[src/rtl/mmio_input_ctrl.sv]
// rtl/mmio_input_ctrl.sv - NUM_CH synchronized, debounced inputs with W1C edge pending and maskable irq
// Optional hold/long-press detection is built only when INPUT_LONGPRESS_EN is defined.
`timescale 1ns/1ps
`ifndef XLEN
`define XLEN 32
`endif
`ifndef ADDR_W
`define ADDR_W 32
`endif
`ifndef IO_BASE_ADDR
`define IO_BASE_ADDR 32'h8000_0000
`endif
`ifndef IO_BTN_OFFSET
`define IO_BTN_OFFSET 32'h0000_0040
`endif

module mmio_input_ctrl #(
  parameter int unsigned         NUM_CH      = 5,
  parameter bit                  ACTIVE_LOW  = 1'b0,
  parameter int unsigned         SYNC_STAGES = 2,
  parameter int unsigned         CNT_W       = 20,
  parameter logic [CNT_W-1:0]    DB_RESET    = CNT_W'(100000),
  parameter logic [`ADDR_W-1:0]  BASE_ADDR   = `IO_BASE_ADDR + `IO_BTN_OFFSET
) (
  input  logic               clk,
  input  logic               rst,
  input  logic               mmio_req,
  input  logic               mmio_we,
  input  logic [`ADDR_W-1:0] mmio_addr,
  input  logic [`XLEN-1:0]   mmio_wdata,
  output logic [`XLEN-1:0]   mmio_rdata,
  output logic               mmio_ready,
  input  logic [NUM_CH-1:0]  in_raw,
  output logic               irq
);
  localparam int unsigned LAST = SYNC_STAGES - 1;

  logic [NUM_CH-1:0]  sync_q [SYNC_STAGES];
  logic [NUM_CH-1:0]  state_q, rise_q, fall_q, en_rise_q, en_fall_q;
  logic [CNT_W-1:0]   db_cfg_q;
  logic [CNT_W-1:0]   cnt_q [NUM_CH];
  logic               ready_q;
  logic [`XLEN-1:0]   rdata_q, rdata_d;
  logic [`ADDR_W-1:0] off;
  logic               in_blk, wr, wr_rise, wr_fall, wr_en, wr_db, irq_lp;
  logic [2:0]         widx;
  logic [NUM_CH-1:0]  sync_w, diff, fire, rise_set, fall_set;
  logic [CNT_W-1:0]   keff_m1;
  logic               unused_bits;

  assign off     = mmio_addr - BASE_ADDR;
  assign in_blk  = (off[`ADDR_W-1:5] == '0);
  assign widx    = off[4:2];
  assign wr      = mmio_req & mmio_we & in_blk;
  assign wr_rise = wr && (widx == 3'd2);
  assign wr_fall = wr && (widx == 3'd3);
  assign wr_en   = wr && (widx == 3'd4);
  assign wr_db   = wr && (widx == 3'd5);
  assign unused_bits = ^{off[1:0], mmio_wdata};

  assign sync_w  = sync_q[LAST];
  assign keff_m1 = (db_cfg_q == '0) ? '0 : db_cfg_q - CNT_W'(1);
  assign diff    = sync_w ^ state_q;

  always_comb begin
    fire = '0;
    for (int i = 0; i < NUM_CH; i++) fire[i] = diff[i] && (cnt_q[i] == keff_m1);
  end
  assign rise_set = fire & sync_w;
  assign fall_set = fire & ~sync_w;

  always_ff @(posedge clk) begin
    if (rst) begin
      for (int s = 0; s < SYNC_STAGES; s++) sync_q[s] <= '0;
    end else begin
      sync_q[0] <= ACTIVE_LOW ? ~in_raw : in_raw;
      for (int s = 1; s < SYNC_STAGES; s++) sync_q[s] <= sync_q[s-1];
    end
  end

  // Hardware sets are ORed after the W1C mask so a coincident edge survives the clear.
  always_ff @(posedge clk) begin
    if (rst) begin
      state_q   <= '0;
      rise_q    <= '0;
      fall_q    <= '0;
      en_rise_q <= '0;
      en_fall_q <= '0;
      db_cfg_q  <= DB_RESET;
      for (int i = 0; i < NUM_CH; i++) cnt_q[i] <= '0;
    end else begin
      state_q <= state_q ^ fire;
      for (int i = 0; i < NUM_CH; i++)
        cnt_q[i] <= (wr_db || !diff[i] || fire[i]) ? '0 : cnt_q[i] + CNT_W'(1);
      rise_q <= (wr_rise ? (rise_q & ~mmio_wdata[NUM_CH-1:0]) : rise_q) | rise_set;
      fall_q <= (wr_fall ? (fall_q & ~mmio_wdata[NUM_CH-1:0]) : fall_q) | fall_set;
      if (wr_en) begin
        en_rise_q <= mmio_wdata[NUM_CH-1:0];
        en_fall_q <= mmio_wdata[16 +: NUM_CH];
      end
      if (wr_db) db_cfg_q <= mmio_wdata[CNT_W-1:0];
    end
  end

`ifdef INPUT_LONGPRESS_EN
  logic [23:0]       lp_l_q;
  logic              lp_ie_q, wr_lpc, wr_lpp;
  logic [NUM_CH-1:0] lp_pend_q, lp_hit;
  logic [23:0]       hold_q [NUM_CH];

  assign wr_lpc = wr && (widx == 3'd6);
  assign wr_lpp = wr && (widx == 3'd7);

  // Saturating hold counter reaches L at most once per press.
  always_comb begin
    lp_hit = '0;
    for (int i = 0; i < NUM_CH; i++)
      lp_hit[i] = state_q[i] && (lp_l_q != '0) && (hold_q[i] != '1) && (hold_q[i] + 24'd1 == lp_l_q);
  end

  always_ff @(posedge clk) begin
    if (rst) begin
      lp_l_q    <= '0;
      lp_ie_q   <= 1'b0;
      lp_pend_q <= '0;
      for (int i = 0; i < NUM_CH; i++) hold_q[i] <= '0;
    end else begin
      for (int i = 0; i < NUM_CH; i++)
        hold_q[i] <= !state_q[i] ? '0 : ((hold_q[i] == '1) ? hold_q[i] : hold_q[i] + 24'd1);
      lp_pend_q <= (wr_lpp ? (lp_pend_q & ~mmio_wdata[NUM_CH-1:0]) : lp_pend_q) | lp_hit;
      if (wr_lpc) begin
        lp_l_q  <= mmio_wdata[23:0];
        lp_ie_q <= mmio_wdata[31];
      end
    end
  end
  assign irq_lp = (|lp_pend_q) & lp_ie_q;
`else
  assign irq_lp = 1'b0;
`endif

  always_comb begin
    rdata_d = '0;
    if (in_blk) begin
      case (widx)
        3'd0: rdata_d[NUM_CH-1:0] = state_q;
        3'd1: rdata_d[NUM_CH-1:0] = sync_w;
        3'd2: rdata_d[NUM_CH-1:0] = rise_q;
        3'd3: rdata_d[NUM_CH-1:0] = fall_q;
        3'd4: begin
          rdata_d[NUM_CH-1:0]  = en_rise_q;
          rdata_d[16 +: NUM_CH] = en_fall_q;
        end
        3'd5: rdata_d[CNT_W-1:0] = db_cfg_q;
`ifdef INPUT_LONGPRESS_EN
        3'd6: begin
          rdata_d[23:0] = lp_l_q;
          rdata_d[31]   = lp_ie_q;
        end
        3'd7: rdata_d[NUM_CH-1:0] = lp_pend_q;
`endif
        default: rdata_d = '0;
      endcase
    end
  end

  always_ff @(posedge clk) begin
    if (rst) begin
      ready_q <= 1'b0;
      rdata_q <= '0;
    end else begin
      ready_q <= mmio_req;
      if (mmio_req) rdata_q <= rdata_d;
    end
  end

  assign mmio_ready = ready_q;
  assign mmio_rdata = rdata_q;
  assign irq = (|(rise_q & en_rise_q)) | (|(fall_q & en_fall_q)) | irq_lp;
endmodule
[config.mk]
export PLATFORM = asap7
export DESIGN_NAME = mmio_input_ctrl
export DESIGN_NICKNAME = d
export VERILOG_FILES = /design/src/rtl/mmio_input_ctrl.sv
export SDC_FILE = /design/constraint.sdc
export NUM_CORES = 1
export LEC_CHECK = 0
export BUFFER_PORTS_ARGS = -buffer_cell BUFx2_ASAP7_75t_R
export CORE_UTILIZATION = 35
export CORNER = TC
export DETAILED_ROUTE_END_ITERATION = 10
export MAX_ROUTING_LAYER = M5
export PLACE_DENSITY = 0.62
export RECOVER_POWER = 100
export SETUP_SLACK_MARGIN = 50.0
export SLEW_MARGIN = 20
export SYNTH_ARGS = -nofsm -noshare
export SYNTH_HDL_FRONTEND = slang
export SYNTH_SLANG_ARGS = --single-unit
[constraint.sdc]
# times in ps, capacitances in fF
create_clock -name clk -period 530 [get_ports clk]
set_input_delay 26.5 -clock clk [delete_from_list [all_inputs] [get_ports clk]]
set_output_delay 26.5 -clock clk [all_outputs]
set_load 5 [all_outputs]
Word level (Yosys, flattened, before mapping)
Memories as Yosys holds them, arrays and structs flattened.
Index checks and enable logic that the tools add are counted.
Operators by class
  reductions and logical operators: 29
  bitwise operators: 22
  add/subtract/negate cells: 7
  multiplexer cells: 23
  eq/ne operators: 10
Operators by type and width (count)
  $mux 20: 11
  $add 20x1->20 const B: 5
  $eq 20x20->1: 5
  $sub 32x32->32 const B: 1
  $and 5x5->5: 6
  $pmux 5 s6: 1
  $logic_not 27->1: 1
  $mux 21: 1
  $logic_not 20->1: 1
  $mux 5: 4
  $sub 20x1->20 const B: 1
  $mux 11: 1
  $logic_or 1x1->1: 10
  $not 5->5: 2
  $or 5x5->5: 2
  $reduce_or 5->1: 2
  $xor 5x5->5: 2
  $logic_and 1x1->1: 9
  $or 1x1->1: 8
  $pmux 4 s2: 1
  $eq 3x2->1 const B: 2
  $eq 3x3->1 const B: 2
  $logic_not 1->1: 5
  $mux 1: 4
  other kinds (3): 4
Word-level totals
  bits of input ports: 73
  register bits: 78
  memory bits (writable): 110
  memories: 2
Memories
  cnt_q: words 5, bits a word 20, read ports 5, clocked after memory_dff 0, wr ports 5, line 41  | logic [CNT_W-1:0] cnt_q [NUM_CH];
  sync_q: words 2, bits a word 5, read ports 2, clocked after memory_dff 0, wr ports 2, line 38  | logic [NUM_CH-1:0] sync_q [SYNC_STAGES];

Logic depth before layout (Yosys ltp)
Gate-level depths: netlist of the first run.
  depth after elaboration: 8
  depth in mapped cells: 12
  gate-level depth less buffers: 8

Worst setup path before layout of the first run
Ideal clock, no wire load.
  path type: reg-to-reg
  from: register db_cfg_q[8]
  to: memory cnt_q[3][0], in the netlist cnt_q[0][60]
  stages on the path, launching flop included: 13
  setup slack: 81.8 ps
  period minus slack after synthesis: 448.2 ps
  buffers on the path: 4
  data arrival time: 442.5 ps
  cell sequence: DFFHQNx1 BUFx2 AND4x1 BUFx3 NAND3x1 OR4x1 BUFx3 NAND2x1 XOR2x2 OR5x1 OR4x1 BUFx2 AND4x1
RTL lines
  from (decl): line 40  | logic [CNT_W-1:0] db_cfg_q;
  from (signal assigned): line 101  | if (wr_db) db_cfg_q <= mmio_wdata[CNT_W-1:0];
  to (decl): line 41

==> results.json, run 1 <==
{
  "fp.dieH_um": 24.28,
  "slew_headroom": 0.5316,
  "comb_power_share": 0.048,
  "wl_per_cell_um": 2.722,
  "crit_path_start_kind": "register",
  "grt_pass1_vias": 11850,
  "fillCellCount": 2275,
  "final_net_count": 1511,
  "rows": 82,
  "clk_pin_slew_worst_paths_ps": 15,
  "drive_gt1_frac": 0.3832,
  "powerDensity_mw_per_mm2": 4775,
  "clockBufferDepth": 2,
  "h-tree-depth": 4,
  "multiInputGateArea_sq_um": 110.5,
  "crit_chain": "BUFx2, AND4x1, NAND2x1, OR3x1, BUFx10, AND2x2, XNOR2x2, OR5x1, OR3x1, BUFx3, AND4x1",
  "gp_congestion": 0.6892,
  "n_antenna_cell": 0,
  "crit_type": "reg2reg",
  "die_w_um": 24.28,
  "mostFrequentLayoutCells": "DFFHQNx1 (172), BUFx2 (148), OR3x1 (93), AND3x1 (93), INVx1 (86)",
  "ys_seq_area_frac": 0.2971,
  "grt_pass1_wl_mm": 6.533,
  "root_buffer": "BUFx8",
  "min_period_over_period": 0.9718,
  "p_clk_frac": 0.521,
  "overflow": 0,
  "drtAntennaViolNets": 0,
  "drtIter0Drc": 384,
  "dieArea_sq_um": 589.5,
  "portBuffers": 82,
  "clock_latency_ps": 86,
  "tns_ps": 0,
  "drv_cap": 0,
  "coreArea_sq_um": 492.6,
  "grt_util_all_layers": 0.1157,
  "finalSetupViolCount": 0,
  "drv_slew": 0,
  "cts.sinks": 177,
  "io_pins": 107,
  "p_int_mw": 0.7267,
  "critical-path-max-stage-delay_ps": 61,
  "synthArstFlopShare": 0,
  "status": "finished clean",
  "hp-class": "in2reg",
  "final_common_cell": "DFFHQNx1",
  "p_sw_frac": 0.2185,
  "dpl.hpwl_mm": 3.247,
  "start_util": 0.3527,
  "drcViolationCount": 0,
  "fin_skew_ps": 8.496,
  "synthFlopType": "DFFHQNx1",
  "critPathRequiredTime_ps": 603,
  "rsz0062_at_grt": "true",
  "synth-seq-cells": 177,
  "switchingPower_mw": 0.2032,
  "netlist_instances": 1320,
  "ir_drop_uv": 2908,
  "end_kind": "register",
  "num_vias": 13580,
  "avgSynthCellArea_sq_um": 0.1316,
  "cts_made_buffers": 17,
  "power_frac_seq": 0.431,
  "dr.pass1.iters": 4,
  "vias_per_cell": 8.406,
  "yosys_warnings": 2,
  "crit_fanout": 50,
  "cpMaxStageDelayCell": "DFFHQNx1",
  "ys_types": 44,
  "tritoncts": "built",
  "synthToLayoutAreaGrowth_pct": 12.12,
  "grt_start_max_net_pins": 51,
  "fmax_mhz": 1942,
  "min_period_ps": 515.0,
  "power_mw": 0.9301,
  "seq_area_sq_um": 51.69,
  "synth_area_sq_um": 173.7,
  "drt_wl_total_mm": 4.396,
  "crit_arrival_ps": 589,
  "cellLeakagePower_nw": 197.6,
  "hold_violations": 0,
  "worst_pin_slew_ps": 149.9
}
-- area by class of cell --
cell class,instances,area share
Multi-Input combinational cell,949,0.5674
Clock inverter,5,0.003743
Sequential cell,177,0.2653
Inverter,87,0.01961
Clock buffer,27,0.03900
Tie cell,11,0.002470
Tap cell,164,0.02455
Timing Repair Buffer,195,0.07792
-- power by group through the flow --
stage	clock network (mW)	logic [mW]	registers (mW)
6_report	0.485	0.0450	0.401
3_5_place_dp	0	0.0378	0.412
5_1_grt	0.501	0.0472	0.400
2_1_floorplan	0	0.0286	0.412
3_3_place_gp	0	0.0377	0.412
4_1_cts	0.490	0.0447	0.401
-- registers in the layout, indices dropped and copies added (netlist names) --
register / count
cnt_q: 100
mmio_rdata: 21
db_cfg_q: 20
sync_q: 10
en_fall_q: 5
en_rise_q: 5
fall_q: 5
rise_q: 5
state_q: 5
mmio_ready: 1
-- what timing repair did --
item / CTS / global route
setup buffers: 1 / 24
pin swaps: 0 / 6
gates resized for setup: 6 / 15
hold buffers: 56 / 1
hold endpoints to repair: 49 / 1
endpoints found under the setup margin: 73 / 91
-- cell families after synthesis --
logic type,Yosys count,share of synthesized area
buf+inv,193,0.06957
compound gates,269,0.1990
simple gates,530,0.2958
flops,177,0.2971
other cells,1,0.0002518
fa+ha+maj,1,0.0007553
xor+xnor,149,0.1375
-- worst max-delay path: cells and delay by family, from the launching register on --
kind          cells  cell delay (ps)
xor+xnor          1               30
buf+inv           3               90
flops             1               61
simple gates      7              279
-- stage by stage --
step           area (sq um)  hold slack, ps    util  std cells  setup WS (ps)
2_1_floorplan         174.2           32.55       -       1330          81.82
3_3_place_gp          179.5           49.35  0.3644       1501          44.72
3_5_place_dp          179.5           49.33  0.3644       1501          42.95
4_1_cts               192.2          0.4040  0.3901       1590          50.32
5_1_grt               194.8           1.236  0.3955       1615          26.81
6_report              194.8           4.558  0.3955       1615          14.96
-- worst paths after layout --
check	startpoint	endpoint	slack (ps)	depth (start not counted)
min reg2reg	sync_q[0][3]	sync_q[0][8]	46	1
max reg2reg	db_cfg_q[2]	cnt_q[0][20]	15	11
min	mmio_wdata[15]	db_cfg_q[15]	5	4
max	db_cfg_q[2]	cnt_q[0][20]	15	11
-- routing by layer --
layer / vias up / global-route usage / wire (um)
M7: - / - / 0
M6: 0 / - / 0
M5: 0 / 0.01911 / 93
M4: 114 / 0.02877 / 453
M3: 850 / 0.1718 / 2071
M2: 7549 / 0.2137 / 1777
M1: 5063 / - / -
-- synthesized netlist by cell type (18+ instances only) --
master	count	area (sq um)
AND2x2	29	2.537
AND3x1	93	8.136
AND4x1	79	8.063
AO21x1	43	3.762
AOI21x1	30	3.499
BUFx2	91	6.634
DFFHQNx1	177	51.61
INVx1	86	3.762
NAND2x1	60	5.249
NOR2x1	24	2.100
OA211x2	30	3.499
OA21x2	34	3.470
OAI21x1	43	5.016
OAI22x1	25	3.645
OR2x2	18	1.575
OR3x1	94	8.223
OR4x1	38	3.878
OR5x1	45	5.249
XNOR2x2	75	12.03
XOR2x2	74	11.87
Note: power is estimated with default switching activity, not from simulation.
==> inputs of run 2 (changes only) <==
Settings changed: CORE_MARGIN set to 2, TNS_END_PERCENT set to 5.
==> results.json, run 2 (same netlist as run 1, synthesis figures left out) <==
{
  "drtIter0Drc": 315,
  "r2r-start": "db_cfg_q[4]",
  "drv_cap": 0,
  "hp-class": "in2reg",
  "coreArea_sq_um": 485.4,
  "drt_wl_total_mm": 4.426,
  "mostFrequentLayoutCells": "DFFHQNx1 (172), BUFx2 (145), OR3x1 (94)",
  "fillCellCount": 2281,
  "cts.sinks": 177,
  "final_area_sq_um": 193.8,
  "end_kind": "register",
  "wl_per_cell_um": 2.763,
  "fin_skew_ps": 7.795,
  "ff2ff_setup_slack_ps": 39,
  "gp_congestion": 0.6685,
  "dpl_cell_area_sq_um": 179.9,
  "power_mw": 0.9098,
  "final_common_cell": "DFFHQNx1",
  "vias_per_cell": 8.333,
  "die_w_um": 26.28,
  "tritoncts": "built",
  "fmax_mhz": 2035,
  "grt_pass1_wl_mm": 6.588,
  "overflow": 0,
  "dpl.hpwl_mm": 3.359,
  "grt_util_all_layers": 0.09752,
  "clk_pin_slew_worst_paths_ps": 15,
  "dr.pass1.iters": 6,
  "cp.depth": 10,
  "fp.dieH_um": 26.28,
  "tns_ps": 0,
  "holdPathStages": 4,
  "critical-path-max-stage-delay_ps": 72,
  "crit_path_start_kind": "register",
  "crit_fanout": 20,
  "h-tree-depth": 4,
  "drtAntennaViolNets": 0,
  "slew_headroom": 0.5229,
  "rsz0062_at_grt": "true",
  "synthToLayoutAreaGrowth_pct": 11.56,
  "io_pins": 107,
  "start_util": 0.3579,
  "postLayoutCoreUtil": 0.3993,
  "clock_latency_ps": 83,
  "seq_area_sq_um": 51.69,
  "hold_violations": 0,
  "dieArea_sq_um": 690.6,
  "largest_register_ffs": 100,
  "top_register": "cnt_q",
  "drcViolationCount": 0,
  "worst_pin_slew_ps": 152.7,
  "final_net_count": 1500,
  "cellLeakagePower_nw": 193.7,
  "wl_m2_mm": 1.764,
  "path_delay_family": "simple AND/OR/NAND/NOR gates",
  "grt_start_max_net_pins": 61,
  "ir_drop_uv": 2857,
  "num_vias": 13350,
  "portBuffers": 82,
  "clockBufferDepth": 2,
  "cpMaxStageDelayCell": "OR3x1",
  "drv_slew": 0,
  "status": "finished clean",
  "hp-start": "mmio_wdata[9]",
  "root_buffer": "BUFx8",
  "min_to": "db_cfg_q[9]",
  "wl_m4_um": 445,
  "drive_gt1_frac": 0.3771,
  "min_period_over_period": 0.9271,
  "multiInputGateArea_sq_um": 110.2,
  "n_antenna_cell": 0,
  "grt_pass1_vias": 11860,
  "cts_made_buffers": 17,
  "rr_worst_depth": 10,
  "min_period_ps": 491.3,
  "wl_m3_mm": 2.048,
  "powerDensity_mw_per_mm2": 4694,
  "finalSetupViolCount": 0,
  "preCtsSetupSlack_ps": 28.32,
  "worst_slack_ps": 38.66,
  "crit_chain": "AND4x2, NAND2x1, OR3x1, BUFx4f, AO21x1, AO21x1, OR5x1, OR3x1, BUFx3, AND4x1",
  "crit_arrival_ps": 565,
  "critPathRequiredTime_ps": 604,
  "rows": 81,
  "cp.buffers_inverters": 2,
  "worstReg2RegEnd": "cnt_q[0][98]",
  "crit_type": "reg2reg"
}
[run 2: worst max path at each step]
stage                   end         start  slack [ps]
3_5_place_dp   cnt_q[0][98]   db_cfg_q[6]          28
4_1_cts        cnt_q[0][60]  db_cfg_q[11]          52
2_1_floorplan  cnt_q[0][60]   db_cfg_q[8]          82
3_3_place_gp   cnt_q[0][98]   db_cfg_q[7]          33
6_report       cnt_q[0][98]   db_cfg_q[4]          39
5_1_grt        cnt_q[0][98]   db_cfg_q[4]          30
[run 2: layout make-up]
type | instances | share of cell area
Multi-Input combinational cell | 949 | 0.5686
Inverter | 87 | 0.01971
Clock inverter | 13 | 0.01324
Timing Repair Buffer | 184 | 0.07305
Sequential cell | 177 | 0.2667
Tap cell | 162 | 0.02437
Clock buffer | 19 | 0.03190
Tie cell | 11 | 0.002483
[run 2: report_power, final]
group	switching, mW	leakage, nW	internal [mW]	total [mW]
Sequential	0.00153	39.0	0.398	0.400
Clock	0.195	11.9	0.269	0.464
Combinational	0.0263	143	0.0189	0.0454
[run 2: tightest hold or removal path, stage by stage]
cell    delay [ps]
BUFx2           13
BUFx2           15
OR3x1           12
AO21x1          17
[run 2: stage by stage]
step	std cells	hold WS (ps)
2_1_floorplan	1330	32.55
6_report	1602	3.543
3_5_place_dp	1505	49.16
3_3_place_gp	1505	49.47
4_1_cts	1594	0.1189
5_1_grt	1602	0.02060
[run 2: routing by layer]
metal / share of wire / vias up / global-route usage
M7: 0 / - / -
M6: 0 / 0 / -
M5: 0.038 / 0 / 0.02400
M4: 0.10 / 122 / 0.02358
M3: 0.46 / 811 / 0.1427
M2: 0.40 / 7376 / 0.1756
M1: - / 5041 / -
[run 2: what timing repair did]
action / CTS / global route
hold buffers: 57 / 0
endpoints found under the setup margin: 110 / 96
pin swaps: 0 / 2
endpoints found under the hold margin: 50 / 0
gates resized for setup: 7 / 10
setup buffers: 0 / 8
==> inputs of run 3 (changes only) <==
Settings changed: ABC_AREA set to 1, CORE_MARGIN 2 to not set, CTS_CLUSTER_SIZE set to 14.
==> results.json, run 3 <==
{
  "root_buffer": "BUFx8",
  "synthToLayoutAreaGrowth_pct": 12.93,
  "h-tree-depth": 4,
  "rsz0062_at_grt": "true",
  "grt_pass1_vias": 11230,
  "drtIter0Drc": 220,
  "final_common_cell": "INVx1",
  "dieArea_sq_um": 615.9,
  "portBuffers": 82,
  "start_util": 0.3526,
  "synthFlopType": "DFFHQNx1",
  "io_pins": 107,
  "synth_compound_area_frac": 0.1315,
  "worst_pin_slew_ps": 263.7,
  "n_antenna_cell": 0,
  "ir_drop_uv": 2333,
  "drcViolationCount": 0,
  "synth_xor_area_frac": 0.1356,
  "r2r-start": "db_cfg_q[1]",
  "synth_area_leaders": "DFFHQNx1 (28%), XOR2x2 (11%), NOR2x1 (8.2%)",
  "ys_seq_area_frac": 0.2832,
  "crit_path_start_kind": "register",
  "status": "finished clean",
  "min_to": "rise_q[2]",
  "ff2ff_setup_slack_ps": 38,
  "synth_area_sq_um": 182.2,
  "holdPathStages": 5,
  "synthTopCellsByCount": "INVx1 (217), DFFHQNx1 (177), NOR2x1 (171)",
  "largest_register_ffs": 100,
  "top_register": "cnt_q",
  "num_vias": 12050,
  "end_kind": "register",
  "coreArea_sq_um": 516.8,
  "wl_m4_um": 213,
  "grt_pass1_wl_mm": 5.872,
  "wl_per_cell_um": 2.135,
  "hp-class": "in2reg",
  "powerDensity_mw_per_mm2": 4541,
  "worstReg2RegEnd": "cnt_q[0][97]",
  "fmax_mhz": 2034,
  "tritoncts": "built",
  "synth-seq-cells": 177,
  "yosys_warnings": 2,
  "wl_m3_mm": 1.928,
  "crit_arrival_ps": 554,
  "drive_gt1_frac": 0.2963,
  "clk_pin_slew_worst_paths_ps": 16,
  "cts.sinks": 177,
  "cellLeakagePower_nw": 196.9,
  "clockBufferDepth": 2,
  "dpl.hpwl_mm": 2.959,
  "vias_per_cell": 6.768,
  "gp_congestion": 0.6287,
  "clock_latency_ps": 85,
  "synth_comb_area_leader": "simple AND/OR/NAND/NOR gates",
  "die_w_um": 24.82,
  "tns_ps": 0,
  "cts_made_buffers": 17,
  "netlist_instances": 1433,
  "rows": 84,
  "crit_fanout": 8,
  "drv_cap": 0,
  "synthMostInstantiatedCell": "INVx1",
  "synthSimpleGateAreaFrac": 0.3661,
  "critPathRequiredTime_ps": 593,
  "synth_top_area_cell": "DFFHQNx1",
  "drt_wl_total_mm": 3.802,
  "holdWs_ps": 1.844,
  "hold_violations": 0,
  "grt_util_all_layers": 0.09875,
  "fp.dieH_um": 24.82,
  "avgSynthCellArea_sq_um": 0.1272,
  "synth_top_area_frac": 0.2832,
  "min_period_over_period": 0.9275,
  "final_net_count": 1673,
  "synthArstFlopShare": 0,
  "slew_headroom": 0.1759,
  "crit_type": "reg2reg",
  "drtAntennaViolNets": 0,
  "dr.pass1.iters": 4,
  "wl_m2_mm": 1.596,
  "ys_types": 36,
  "overflow": 0,
  "drv_slew": 0,
  "hp-start": "mmio_wdata[2]",
  "finalSetupViolCount": 0,
  "yosys.area_share.adder": 0,
  "min_period_ps": 491.6,
  "rr_worst_depth": 16,
  "fin_skew_ps": 10.05,
  "mostFrequentLayoutCells": "INVx1 (217), NOR2x1 (186), DFFHQNx1 (177)",
  "grt_start_max_net_pins": 37
}
==> run 3: power breakdown <==
group          leakage [nW]  internal, mW  switching, mW  total [mW]
Sequential             38.7         0.399        0.00126       0.400
Clock                  12.5         0.301          0.183       0.483
Combinational           146        0.0191         0.0320      0.0512
==> run 3: routing by layer <==
| metal | global-route usage | vias up | share of wire |
|---|---|---|---|
| M7 | - | - | 0 |
| M6 | - | 0 | 0 |
| M5 | 0.01194 | 0 | 0.017 |
| M4 | 0.01975 | 74 | 0.056 |
| M3 | 0.1587 | 430 | 0.51 |
| M2 | 0.1760 | 6704 | 0.42 |
| M1 | - | 4846 | - |
==> run 3: worst max path at each step <==
stage                      start           end  slack (ps)  depth (start not counted)
floorplan            db_cfg_q[0]  cnt_q[0][60]          76                         16
global placement    db_cfg_q[12]  cnt_q[0][97]          36                         15
detailed placement  db_cfg_q[12]  cnt_q[0][97]          29                         15
CTS                  db_cfg_q[1]  cnt_q[0][77]          44                         18
global route         db_cfg_q[1]  cnt_q[0][89]          22                         16
finish               db_cfg_q[1]  cnt_q[0][97]          38                         16
==> run 3: cell type report <==
| type | instances | area, sq um |
|---|---|---|
| flip-flops and latches | 177 | 51.61 |
| repair buffers | 195 | 15.97 |
| well taps | 168 | 4.899 |
| clock inverters | 8 | 1.487 |
| inverters | 219 | 9.623 |
| fillers | 2418 | 311.0 |
| tie cells | 11 | 0.4811 |
| clock buffers | 24 | 7.217 |
| multi-input cells | 979 | 114.5 |
==> run 3: per-stage QoR <==
stage / power [mW] / cell area, sq um / setup slack [ps] / std cells / util
global placement: 0.4577 / 192.1 / 36.31 / 1675 / 0.3716
global route: 0.9538 / 205.8 / 21.61 / 1781 / 0.3982
finish: 0.9344 / 205.8 / 38.45 / 1781 / 0.3982
detailed placement: 0.4580 / 192.1 / 29.27 / 1675 / 0.3716
CTS: 0.9409 / 205.0 / 44.05 / 1762 / 0.3967
floorplan: 0.4462 / 182.7 / 76.36 / 1443 / -
==> run 3: cells by family after synthesis <==
kind of cell           after synthesis
AO/OA/AOI/OAI                      204
AND/OR/NAND/NOR                    621
other                                1
flip-flops                         177
buffers and inverters              276
XOR/XNOR                           154
==> run 3: what timing repair did <==
action | 4_1_cts | 5_1_grt
resized for setup | 0 | 8
pin swaps | 3 | 3
setup endpoints to repair | 70 | 91
setup buffers | 9 | 17
hold buffers | 46 | 2
endpoints found under the hold margin | 42 | 3
==> run 3: critical path, cell delays in order, from the launching register on <==
cell,delay (ps)
DFFHQNx1,66
NAND2x2,24
NOR2x2,19
BUFx3,32
NAND3x1,39
BUFx2,41
NAND2x1,16
INVx1,15
OAI21x1,29
OAI21x1,23
NOR2x1,16
NAND2x1,14
NOR2x1,12
NAND2x1,19
NOR2x1,34
BUFx3,42
NOR3x1,19
